File: src/rtl/rom_arbiter_pkg.sv
// Shared constants and types for the ROM read arbiter.
package rom_arbiter_pkg;

  localparam int unsigned ADDR_WIDTH_DEF  = 3;
  localparam int unsigned DATA_WIDTH_DEF  = 32;
  localparam int unsigned GRANT_CNT_WIDTH = 16;

  localparam bit PORT_FETCH = 1'b0;
  localparam bit PORT_LOAD  = 1'b1;

  // One outstanding ROM read: valid flag plus the port that will receive it.
  typedef struct packed {
    logic vld;
    logic id;
  } infl_t;

endpackage

File: src/rtl/rom_arb_pick.sv
// Two-requester grant selection: fixed priority to port 0, or round-robin
// against last_grant when RR_EN is set. Produces a one-hot (or zero) grant.
module rom_arb_pick #(
  parameter bit RR_EN = 1'b0
) (
  input  logic [1:0] valid,
  input  logic       last_grant,
  output logic [1:0] grant
);

  logic port1_turn;

  // Port 1 wins a tie only in round-robin mode after port 0 was served last.
  assign port1_turn = RR_EN && !last_grant;

  always_comb begin
    grant = 2'b00;
    if (valid[0] && !(valid[1] && port1_turn)) begin
      grant = 2'b01;
    end else if (valid[1]) begin
      grant = 2'b10;
    end
  end

endmodule

File: src/rtl/rom_arbiter.sv
// Arbitrates two read ports onto one registered-read ROM and returns data to
// the issuing port one cycle later. Define ROM_ARB_RR_EN for round-robin.
module rom_arbiter
  import rom_arbiter_pkg::*;
#(
  parameter int unsigned ADDR_WIDTH = ADDR_WIDTH_DEF,
  parameter int unsigned DATA_WIDTH = DATA_WIDTH_DEF
) (
  input  logic                       clk,
  input  logic                       rst_n,
  input  logic                       req0_valid,
  input  logic [ADDR_WIDTH-1:0]      req0_addr,
  output logic                       req0_ready,
  output logic                       rsp0_valid,
  output logic [DATA_WIDTH-1:0]      rsp0_data,
  input  logic                       req1_valid,
  input  logic [ADDR_WIDTH-1:0]      req1_addr,
  output logic                       req1_ready,
  output logic                       rsp1_valid,
  output logic [DATA_WIDTH-1:0]      rsp1_data,
  output logic [ADDR_WIDTH-1:0]      rom_addr,
  input  logic [DATA_WIDTH-1:0]      rom_q,
  output logic [GRANT_CNT_WIDTH-1:0] grant_cnt
);

`ifdef ROM_ARB_RR_EN
  localparam bit RR_EN = 1'b1;
`else
  localparam bit RR_EN = 1'b0;
`endif

  logic [1:0]                 grant;
  logic                       pick_last;
  logic [ADDR_WIDTH-1:0]      sel_addr;

  infl_t                      infl_q, infl_d;
  logic [ADDR_WIDTH-1:0]      last_addr_q, last_addr_d;
  logic [DATA_WIDTH-1:0]      data0_q, data0_d;
  logic [DATA_WIDTH-1:0]      data1_q, data1_d;
  logic [GRANT_CNT_WIDTH-1:0] cnt_q, cnt_d;

  rom_arb_pick #(
    .RR_EN (RR_EN)
  ) u_pick (
    .valid      ({req1_valid, req0_valid}),
    .last_grant (pick_last),
    .grant      (grant)
  );

`ifdef ROM_ARB_RR_EN
  logic last_grant;

  // Remembers which port was served last; starts at 1 so port 0 wins first.
  always_ff @(posedge clk or negedge rst_n) begin
    if (!rst_n) begin
      last_grant <= 1'b1;
    end else if (|grant) begin
      last_grant <= grant[1];
    end
  end

  assign pick_last = last_grant;
`else
  assign pick_last = 1'b1;
`endif

  assign sel_addr   = grant[1] ? req1_addr : req0_addr;
  assign req0_ready = grant[0];
  assign req1_ready = grant[1];

  // Hold the last granted address when idle to avoid toggling the ROM bus.
  assign rom_addr   = (|grant) ? sel_addr : last_addr_q;

  assign rsp0_valid = infl_q.vld && (infl_q.id == PORT_FETCH);
  assign rsp1_valid = infl_q.vld && (infl_q.id == PORT_LOAD);
  assign rsp0_data  = rsp0_valid ? rom_q : data0_q;
  assign rsp1_data  = rsp1_valid ? rom_q : data1_q;
  assign grant_cnt  = cnt_q;

  always_ff @(posedge clk or negedge rst_n) begin
    if (!rst_n) begin
      infl_q      <= '0;
      last_addr_q <= '0;
      data0_q     <= '0;
      data1_q     <= '0;
      cnt_q       <= '0;
    end else begin
      infl_q      <= infl_d;
      last_addr_q <= last_addr_d;
      data0_q     <= data0_d;
      data1_q     <= data1_d;
      cnt_q       <= cnt_d;
    end
  end

  always_comb begin
    infl_d      = '0;
    last_addr_d = last_addr_q;
    data0_d     = data0_q;
    data1_d     = data1_q;
    cnt_d       = cnt_q;
    if (|grant) begin
      infl_d.vld  = 1'b1;
      infl_d.id   = grant[1];
      last_addr_d = sel_addr;
      cnt_d       = cnt_q + GRANT_CNT_WIDTH'(1);
    end
    if (rsp0_valid) data0_d = rom_q;
    if (rsp1_valid) data1_d = rom_q;
  end

endmodule
File: config.mk
export PLATFORM = ihp-sg13g2
export DESIGN_NAME = rom_arbiter
export DESIGN_NICKNAME = d
export VERILOG_FILES = /design/src/rtl/rom_arbiter_pkg.sv /design/src/rtl/rom_arb_pick.sv /design/src/rtl/rom_arbiter.sv
export SDC_FILE = /design/constraint.sdc
export NUM_CORES = 1
export LEC_CHECK = 0
export ABC_AREA = 1
export ABC_CLOCK_PERIOD_IN_PS = 2800
export BUFFER_PORTS_ARGS = -buffer_cell sg13g2_buf_2
export CORE_ASPECT_RATIO = 2
export CORE_MARGIN = 22
export CORE_UTILIZATION = 54
export CTS_CLUSTER_DIAMETER = 150
export DETAILED_ROUTE_END_ITERATION = 8
export PLACE_DENSITY = 0.91
export SKIP_LAST_GASP = 1
export SLEW_MARGIN = 10
export SYNTH_ARGS = -nofsm -noshare
export SYNTH_HDL_FRONTEND = slang
export SYNTH_SLANG_ARGS = --single-unit
File: constraint.sdc
create_clock -name clk -period 2.8 [get_ports clk]
set_input_delay 0.28 -clock clk [delete_from_list [all_inputs] [get_ports clk]]
set_output_delay 0.28 -clock clk [all_outputs]
set_load 0.05 [all_outputs]
==> key figures, run 1 <==
STA
  – Setup violators final: 0
  – RSZ-0062 raised after global routing: no
  – F_max: 0.5342 GHz
  – Slew HR: 0.9060
  – Final setup skew: 4.462 ps
  – Worst-Margin Slew: approximately 240 ps
  – Pins Over Slew Limit: 0
  – Final hold violation count: 0
  – Period utilization: 0.6685
  – Setup TNS: 0 ps
  – Final min period: about 1900 ps
  – Pins over their fanout limit: 1

Drt
  – DR WL/cell: between 20 and 30 um
  – Drt pass-1 iters: 4
  – Via Count: 2,751
  – Routed WL: roughly 14 mm
  – Vias per cell: 5.513
  – Post-route ant nets: 0
  – Initial detailed-routing violation count: 126
  – DRC viols: 0

Critical path
  – Reg2Reg Setup Slack: 1510 ps
  – CP startpoint kind: flip-flop
  – CP required: 2520 ps
  – Reg-to-reg endpoint: grant_cnt[15]$_DFFE_PN0P_
  – RR Startpoint: grant_cnt[0]$_DFFE_PN0P_
  – R2R depth: 7
  – Type of element capturing the critical path: primary output
  – Critical path class: flip-flop to primary output
  – Data arrival, critical path: 1590 ps
  – CP max FO: 8

Synth
  – Netlist area before placement: 6089 sq um
  – Top cells by count, synth: dfrbpq_1 (85), nand2_1 (50), inv_1 (41), a21oi_1 (37), nor2_1 (33)
  – Most numerous cell in the Yosys netlist: dfrbpq_1
  – Sequential fraction of the synthesis area: 0.6838
  – Synth area leader: dfrbpq_1
  – Largest cells by area after synthesis: dfrbpq_1 (68%), nand2_1 (6.0%), a21oi_1 (5.5%), o21ai_1 (4.8%), nor2_1 (3.9%)
  – Most used DFF post-synth: dfrbpq_1
  – Top cell type's share of synthesized area: 0.6838
  – Mapped Nets: approximately 370
  – Syn Area/Cell: about 19 sq um
  – FF+latch count, synth: 85
  – Mapped Cells: 325
  – Post-synth cell types: 17
  – Ys Warns: 1

Clock network
  – Clock tree sinks: 85
  – H-tree depth: 4
  – Clock Tree Root: buf_8
  – Post-CTS sizing: 0
  – CTS tree: built
  – Hold-fix buffers, CTS: 0
  – Cts bufs inserted: 17
  – Clock transition at path regs: 30 ps
  – Post-CTS Setup Bufs: 0
  – Max Root-Sink Buffers: 2
  – Worst-skew pair later-pin latency: slightly below 300 ps

Global routing
  – Metal2 Resource Use GR: 0.2531
  – Metal3 Usage GRT: 0.1099
  – First-pass GRT wire length: between 20 and 25 mm
  – Initial antenna violation count: 0
  – Largest net degree at the start of global routing: 17
  – GRT Overall Usage: 0.08577
  – GR Util Metal4: 0
  – Total congestion overflow: 0
  – Grt peak-use layer: Metal2
  – Number of global-route vias before repair: 2,833

Outcome
  – Result of the run: complete, but fails checks
  – Failing checks: max-fanout violations

Power and ir drop
  – Leak: 245.5 nW
  – Max rail drop VDD: 5307 uV
  – PD cells: 465.8 nW/um^2

Placed design
  – RePlAce Congestion: 0.5718
  – HPWL reported at the end of detailed placement: 11.52 mm
  – I/O Buffers: ~130

Floorplan
  – Site Rows: 39
  – CORE AREA: 11,040 sq um
  – Initial Util: 0.5516
  – Die Wd: 119.1 um
  – Top-Level Pins: 129
  – Well Taps: 0
  – Die Area: roughly 23,000 sq um
  – Die height: 194.2 um

Min path
  – Hold Path Class: input port to flip-flop
  – WHS Path Cells: 3
  – Min-Delay Endpoint: last_addr_q[2]$_DFF_PN0_
  – Hold_sp: req1_addr[2]

Finish
  – Area grow syn2layout: 34.51%
  – Fillers: 461
  – Share of cells above drive strength 1: 0.2986
  – Post-Route Utilization: 0.7419
  – Antenna diodes: 0
  – Layout Nets: 532

Run
  – Max Cap Violations: 0
## flip-flops by register name, indices dropped and copies added, names as in the netlist
signal       count
data0_q         32
infl_q           2
grant_cnt       16
data1_q         32
last_addr_q      3
## logic make-up (layout without fill, tap and decap cells)
| group | count (synthesis) | in the layout | share of synthesized area |
|---|---|---|---|
| AOI/OAI and AO/OA | 69 | 69 | 0.1028 |
| xor gates and xnor gates | 11 | 11 | 0.02622 |
| buffers and inverters | 56 | 230 | 0.05453 |
| DFF | 85 | 85 | 0.6838 |
| and+or+nand+nor | 104 | 104 | 0.1326 |
## report_power, final
| part | switching (mW) | internal (mW) | total [mW] |
|---|---|---|---|
| clock network | 0.374 | 0.865 | 1.24 |
| logic | 0.494 | 0.179 | 0.673 |
| registers | 0.0603 | 1.84 | 1.90 |
| total | 0.929 | 2.89 | 3.82 |
## worst max-delay path, cell delays in order, from the launching register on
cell	delay, ps
dfrbpq_1	180
nor2b_1	220
buf_1	220
buf_1	200
buf_1	170
nor2_1	60
a21oi_1	90
buf_2	170
## per-stage QoR
step | total power, mW | area, sq um | hold slack [ps] | setup WS [ps] | cells
floorplan | 2.349 | 6089 | 377.0 | 1425 | 325
CTS | 3.842 | 8190 | 178.9 | 900.5 | 499
detailed placement | 2.594 | 7381 | 288.7 | 1216 | 471
finish | 3.815 | 8190 | 192.3 | 928.2 | 499
global placement | 2.570 | 7381 | 281.4 | 1318 | 471
global route | 3.932 | 8190 | 173.7 | 789.1 | 499
## final cells by class
| class | count | area, sq um | area share |
|---|---|---|---|
| Sequential cell | 85 | 4164 | 0.5084 |
| Clock inverter | 11 | 59.88 | 0.007311 |
| Inverter | 41 | 223.2 | 0.02725 |
| Clock buffer | 17 | 749.3 | 0.09149 |
| Timing Repair Buffer | 161 | 1401 | 0.1710 |
| Multi-Input combinational cell | 184 | 1593 | 0.1945 |
## worst max-delay path by stage
stage,startpoint,endpoint,slack [ps]
CTS,infl_q[1]$_DFF_PN0_,rsp0_data[18],900
floorplan,infl_q[1]$_DFF_PN0_,rsp0_data[22],1430
detailed placement,infl_q[1]$_DFF_PN0_,rsp0_data[18],1220
finish,infl_q[1]$_DFF_PN0_,rsp0_data[18],930
global placement,infl_q[1]$_DFF_PN0_,rsp0_data[18],1320
global route,infl_q[1]$_DFF_PN0_,rsp0_data[3],790
## cells in the final DEF, fill, tap and decap left out, types with 2 or more instances in the layout
cell type and count:
nor2_2 2, buf_16 16, nor2_1 33, xor2_1 3, buf_2 128, xnor2_1 8, dfrbpq_1 85, o21ai_1 32
a21oi_1 37, buf_1 33, inv_1 52, nor2b_1 7, nand3_1 6, nand2_1 50, nand2b_1 2
## layer usage
metal	wire, um	vias to the layer above
Metal2	8537	1246
Metal4	351	0
Metal1	-	1438
Metal3	5061	67
Metal5	0	-
Power figures use the tool's default switching activity.
==> run 2: changes to the inputs <==
Settings changed: ABC_CLOCK_PERIOD_IN_PS 2800 to 1900, CORE_UTILIZATION 54 to 50, PLACE_DENSITY 0.91 to 0.85.
Clock period 2.8 ns to 1.9 ns, I/O delays scaled along.
==> run 2 against run 1 <==
Design area is 0.55% higher; critical endpoint is now rsp0_data[6]; first-iteration DRC count is 30% lower; clock-buffer cell count stayed put; die area is 5.6% higher; the run still ends with max-fanout violations unresolved; clock power is 47% higher.
==> key figures, run 2 (synthesis results as in run 1) <==
Finish
  – Non-Filler Instances: 503
  – Commonest cells after routing, fill and taps aside: buf_2 (128), dfrbpq_1 (85), inv_1 (52), nand2_1 (50), a21oi_1 (37)
  – Antenna diodes: 0
  – Fillers: 548
  – Area grow syn2layout: 35.25%
  – Commonest non-fill, non-tap cell in the layout: buf_2
  – Layout Nets: 536
  – Share of cells above drive strength 1: 0.2982
  – Footprint of the multi-input gates: 1593 sq um
  – Register area: 4164 sq um

Drt
  – Initial detailed-routing violation count: 88
  – Routed WL: 13.27 mm
  – Drt pass-1 iters: 4
  – Vias per cell: approximately 5.3
  – Post-route ant nets: 0
  – DR WL/cell: 26.38 um
  – Metal2 wire length: 7.866 mm
  – Wire length on Metal4: 341 um
  – DR top layer: Metal4
  – Via Count: 2,691
  – DRC viols: 0
  – Metal3 wire length: 5.063 mm

Clock network
  – Max Root-Sink Buffers: 2
  – Clock Tree Root: buf_8
  – CTS tree: built
  – Post-CTS sizing: 0
  – Clock transition at path regs: 30 ps
  – Worst-skew pair later-pin latency: around 290 ps
  – H-tree depth: 4
  – Cts bufs inserted: 17
  – Hold-fix buffers, CTS: 0
  – Post-CTS Setup Bufs: 0
  – Clock tree sinks: 85

STA
  – Period utilization: 0.8263
  – Setup TNS: 0 ps
  – Final min period: around 1600 ps
  – Pins over their fanout limit: 1
  – Final hold violation count: 0
  – Hold WS: 97.98 ps
  – F_max: 0.6370 GHz
  – Final setup skew: 2.854 ps
  – Pins Over Slew Limit: 0
  – Setup violators final: 0
  – Slew HR: 0.8982
  – Worst-Margin Slew: between 200 and 300 ps
  – RSZ-0062 raised after global routing: no

Floorplan
  – Die Wd: 122.0 um
  – Site Rows: slightly above 40
  – Die height: between 200 and 250 um
  – Well Taps: 0
  – Top-Level Pins: between 100 and 150
  – CORE AREA: between 10,000 and 15,000 sq um
  – Initial Util: 0.5053
  – Die Area: 24,410 sq um

Global routing
  – Total congestion overflow: 0
  – First-pass GRT wire length: 19.97 mm
  – Largest net degree at the start of global routing: 17
  – GRT Overall Usage: 0.07899
  – Initial antenna violation count: 0
  – Number of global-route vias before repair: 2,726

Power and ir drop
  – Sequential power share: 0.499
  – Net Sw Power: 1.359 mW
  – Int Pwr: 4.257 mW
  – PD cells: approximately 680 nW/um^2
  – Total power: 5.617 mW
  – Max rail drop VDD: 6599 uV
  – Combinational Power Share: 0.176
  – Clock share of power: 0.325
  – Switching share of power: 0.2420
  – Leak: around 300 nW

Critical path
  – CP required: approximately 1700 ps
  – CP top delay family: buffers and inverters
  – CP startpoint kind: flip-flop
  – Crit path cell chain: nor2b_1 -> buf_1 -> buf_1 -> nor2_1 -> a21oi_1 -> buf_2
  – Type of element capturing the critical path: primary output
  – Critical Path Most Common Cell: buf_1
  – Data arrival, critical path: between 1000 and 1500 ps
  – Worst path max stage delay: 200 ps
  – Critical path class: flip-flop to primary output
  – CP max-delay cell: buf_1
  – CP max FO: 8
  – CP bufs+invs: 3

Outcome
  – Failing checks: max-fanout violations
  – Result of the run: complete, but fails checks

Min path
  – Hold Path Class: input port to flip-flop

Placed design
  – RePlAce Congestion: 0.5624
  – I/O Buffers: 128
  – HPWL reported at the end of detailed placement: 10.88 mm
  – Placed Instances: 475

Run
  – Max Cap Violations: 0
[run 2: cell count changes in the layout (fill, tap and decap cells not counted)]
cell / previous run / this run
buf_1: 33 / 36
buf_8: 1 / 2
[run 2: per-layer routing]
metal	track usage	vias to the layer above
Metal1	-	1447
Metal5	0	-
Metal4	0.001754	0
Metal3	0.1041	50
Metal2	0.2241	1194
[run 2: worst paths after layout]
| kind | startpoint | end | slack, ps | depth (start not counted) |
|---|---|---|---|---|
| min reg2reg | grant_cnt[14]$_DFFE_PN0P_ | grant_cnt[14]$_DFFE_PN0P_ | 290 | 1 |
| max | infl_q[1]$_DFF_PN0_ | rsp0_data[6] | 330 | 6 |
| min in group asynchronous | rst_n | grant_cnt[11]$_DFFE_PN0P_ | 270 | 2 |
| max in group asynchronous | rst_n | data0_q[4]$_DFF_PN0_ | 1230 | 3 |
| max reg2reg | grant_cnt[0]$_DFFE_PN0P_ | grant_cnt[13]$_DFFE_PN0P_ | 760 | 7 |
| min | req1_addr[0] | last_addr_q[0]$_DFF_PN0_ | 100 | 3 |
[run 2: power groups by stage]
| stage | logic (mW) | clock network, mW | registers [mW] |
|---|---|---|---|
| finish | 0.990 | 1.82 | 2.80 |
| global route | 1.06 | 1.91 | 2.82 |
| CTS | 1.00 | 1.85 | 2.80 |
| detailed placement | 0.998 | 0 | 2.82 |
| global placement | 0.981 | 0 | 2.81 |
| floorplan | 0.533 | 0 | 2.93 |
[run 2: tightest hold or removal path: cells and delay by family]
kind	cells	cell delay (ps)
buf+inv	1	50
simple gates	2	90
[run 2: area by class of cell]
cell class | count | share of cell area
flip-flops and latches | 85 | 0.5056
inverters | 41 | 0.02710
clock inverters | 11 | 0.007270
multi-input cells | 184 | 0.1934
clock buffers | 17 | 0.09099
repair buffers | 165 | 0.1756
[run 2: through the flow]
step / area [sq um] / worst slack, ps / util
3_3_place_gp: 7426 / 654.8 / 0.6162
3_5_place_dp: 7426 / 616.1 / 0.6162
2_1_floorplan: 6089 / 576.3 / -
5_1_grt: 8236 / 170.4 / 0.6834
6_report: 8236 / 330.1 / 0.6834
4_1_cts: 8236 / 310.1 / 0.6834
==> run 3: changes to the inputs <==
Settings changed: ABC_CLOCK_PERIOD_IN_PS 1900 to 1600.
Clock period 1.9 ns to 1.6 ns, I/O delays scaled along.
==> run 3 against run 2 <==
The flow still finishes with violations (max-fanout violations); die area unchanged; first-iteration DRC count up 57%; hold slack worse by 36 ps; clock-buffer cell count unchanged; design area about the same; global-route usage about the same; final cell count down 0.40%; non-clock buffer count down 2; sequential power up 19%; largest cell class unchanged.
==> key figures, run 3 (synthesis results as in run 1) <==
STA
  – Final setup skew: between 10 and 15 ps
  – F_max: about 0.7 GHz
  – Setup TNS: 0 ps
  – Final min period: between 1000 and 1500 ps
  – RSZ-0062 raised after global routing: no
  – Period utilization: 0.8918
  – Pins over their fanout limit: 1
  – Worst-Margin Slew: 235.2 ps
  – Final hold violation count: 0
  – Setup violators final: 0
  – Slew HR: 0.9062
  – Pins Over Slew Limit: 0

Clock network
  – Max Root-Sink Buffers: 2
  – Post-CTS sizing: 0
  – Hold-fix buffers, CTS: 0
  – Post-CTS Setup Bufs: 0
  – CTS tree: built
  – Clock transition at path regs: 30 ps
  – Clock tree sinks: between 80 and 90
  – H-tree depth: 4
  – Worst-skew pair later-pin latency: 300 ps
  – Clock Tree Root: buf_8
  – Cts bufs inserted: 17

Finish
  – Post-Route Utilization: 0.6829
  – Fillers: 540
  – Antenna diodes: 0
  – Commonest non-fill, non-tap cell in the layout: buf_2
  – Footprint of the multi-input gates: 1593 sq um
  – Share of cells above drive strength 1: 0.3094
  – Area grow syn2layout: 35.16%
  – Layout Nets: 534
  – Register area: 4164 sq um
  – Commonest cells after routing, fill and taps aside: buf_2 (133), dfrbpq_1 (85), inv_1 (52), nand2_1 (50), a21oi_1 (37)

Drt
  – Via Count: 2,726
  – Initial detailed-routing violation count: about 140
  – Routed WL: 13.42 mm
  – DRC viols: 0
  – Drt pass-1 iters: 4
  – Vias per cell: approximately 5.4
  – DR WL/cell: ~27 um
  – Post-route ant nets: 0

Critical path
  – CP max FO: 8
  – Type of element capturing the critical path: primary output
  – Critical path class: flip-flop to primary output
  – CP required: 1440 ps
  – CP startpoint kind: flip-flop
  – Data arrival, critical path: 1270 ps

Power and ir drop
  – Total power: 6.684 mW
  – Max rail drop VDD: 7807 uV
  – PD cells: 812.1 nW/um^2
  – Leak: ~310 nW

Placed design
  – RePlAce Congestion: 0.5567
  – HPWL reported at the end of detailed placement: between 10 and 15 mm
  – I/O Buffers: 128

Floorplan
  – Die Area: 24,410 sq um
  – CORE AREA: 12,050 sq um
  – Well Taps: 0
  – Site Rows: 41
  – Die height: 200.1 um
  – Initial Util: 0.5053
  – Top-Level Pins: 129
  – Die Wd: 122.0 um

Outcome
  – Failing checks: max-fanout violations
  – Result of the run: complete, but fails checks

Global routing
  – Largest net degree at the start of global routing: 17
  – First-pass GRT wire length: 20.18 mm
  – Initial antenna violation count: 0
  – Number of global-route vias before repair: 2,827
  – Total congestion overflow: 0
  – GRT Overall Usage: 0.07916

Min path
  – Hold Path Class: input port to flip-flop

Run
  – Max Cap Violations: 0
==> run 3: changes by cell type in the layout (fill, tap and decap cells not counted), sizes merged <==
cell	previous run	this run
buf	182	180
==> run 3: critical path: stages (launching register included) <==
cell	delay, ps
dfrbpq_1	180
nand2_1	170
buf_8	140
buf_1	140
o21ai_1	160
buf_2	190
==> run 3: report_power, final <==
part	switching, mW	internal (mW)
Combinational	0.859	0.317
Sequential	0.108	3.22
Clock	0.660	1.52
==> run 3: final cells by class <==
| type | count | share of cell area |
|---|---|---|
| clock buffers | 17 | 0.09105 |
| clock inverters | 11 | 0.007275 |
| inverters | 41 | 0.02712 |
| multi-input cells | 184 | 0.1936 |
| flip-flops and latches | 85 | 0.5060 |
| repair buffers | 163 | 0.1750 |
==> run 3: stage by stage <==
step,hold slack [ps],cells,setup slack (ps),instance area (sq um)
after floorplan,257.0,325,276.3,6089
after global routing,43.82,501,57.73,8230
final,62.13,501,173.1,8230
after CTS,52.92,501,148.7,8230
after global placement,281.2,473,462.5,7421
after detailed placement,287.9,473,419.5,7421
==> run 3: final timing paths <==
kind / start / depth (start not counted) / slack [ps] / to
hold reg to reg: grant_cnt[14]$_DFFE_PN0P_ / 1 / 290 / grant_cnt[14]$_DFFE_PN0P_
setup / recovery: infl_q[0]$_DFF_PN0_ / 5 / 170 / rsp1_data[30]
max in group asynchronous: rst_n / 3 / 970 / data1_q[4]$_DFF_PN0_
hold / removal: rom_q[28] / 3 / 60 / data0_q[28]$_DFF_PN0_
min in group asynchronous: rst_n / 1 / 100 / grant_cnt[10]$_DFFE_PN0P_
setup reg to reg: grant_cnt[0]$_DFFE_PN0P_ / 7 / 440 / grant_cnt[13]$_DFFE_PN0P_
==> run 3: per-layer routing <==
layer,vias up,GRT usage,wire length [um]
Metal1,1438,-,-
Metal2,1254,0.2243,8143
Metal3,30,0.1059,5153
Metal4,4,0,104
Metal5,-,0,21
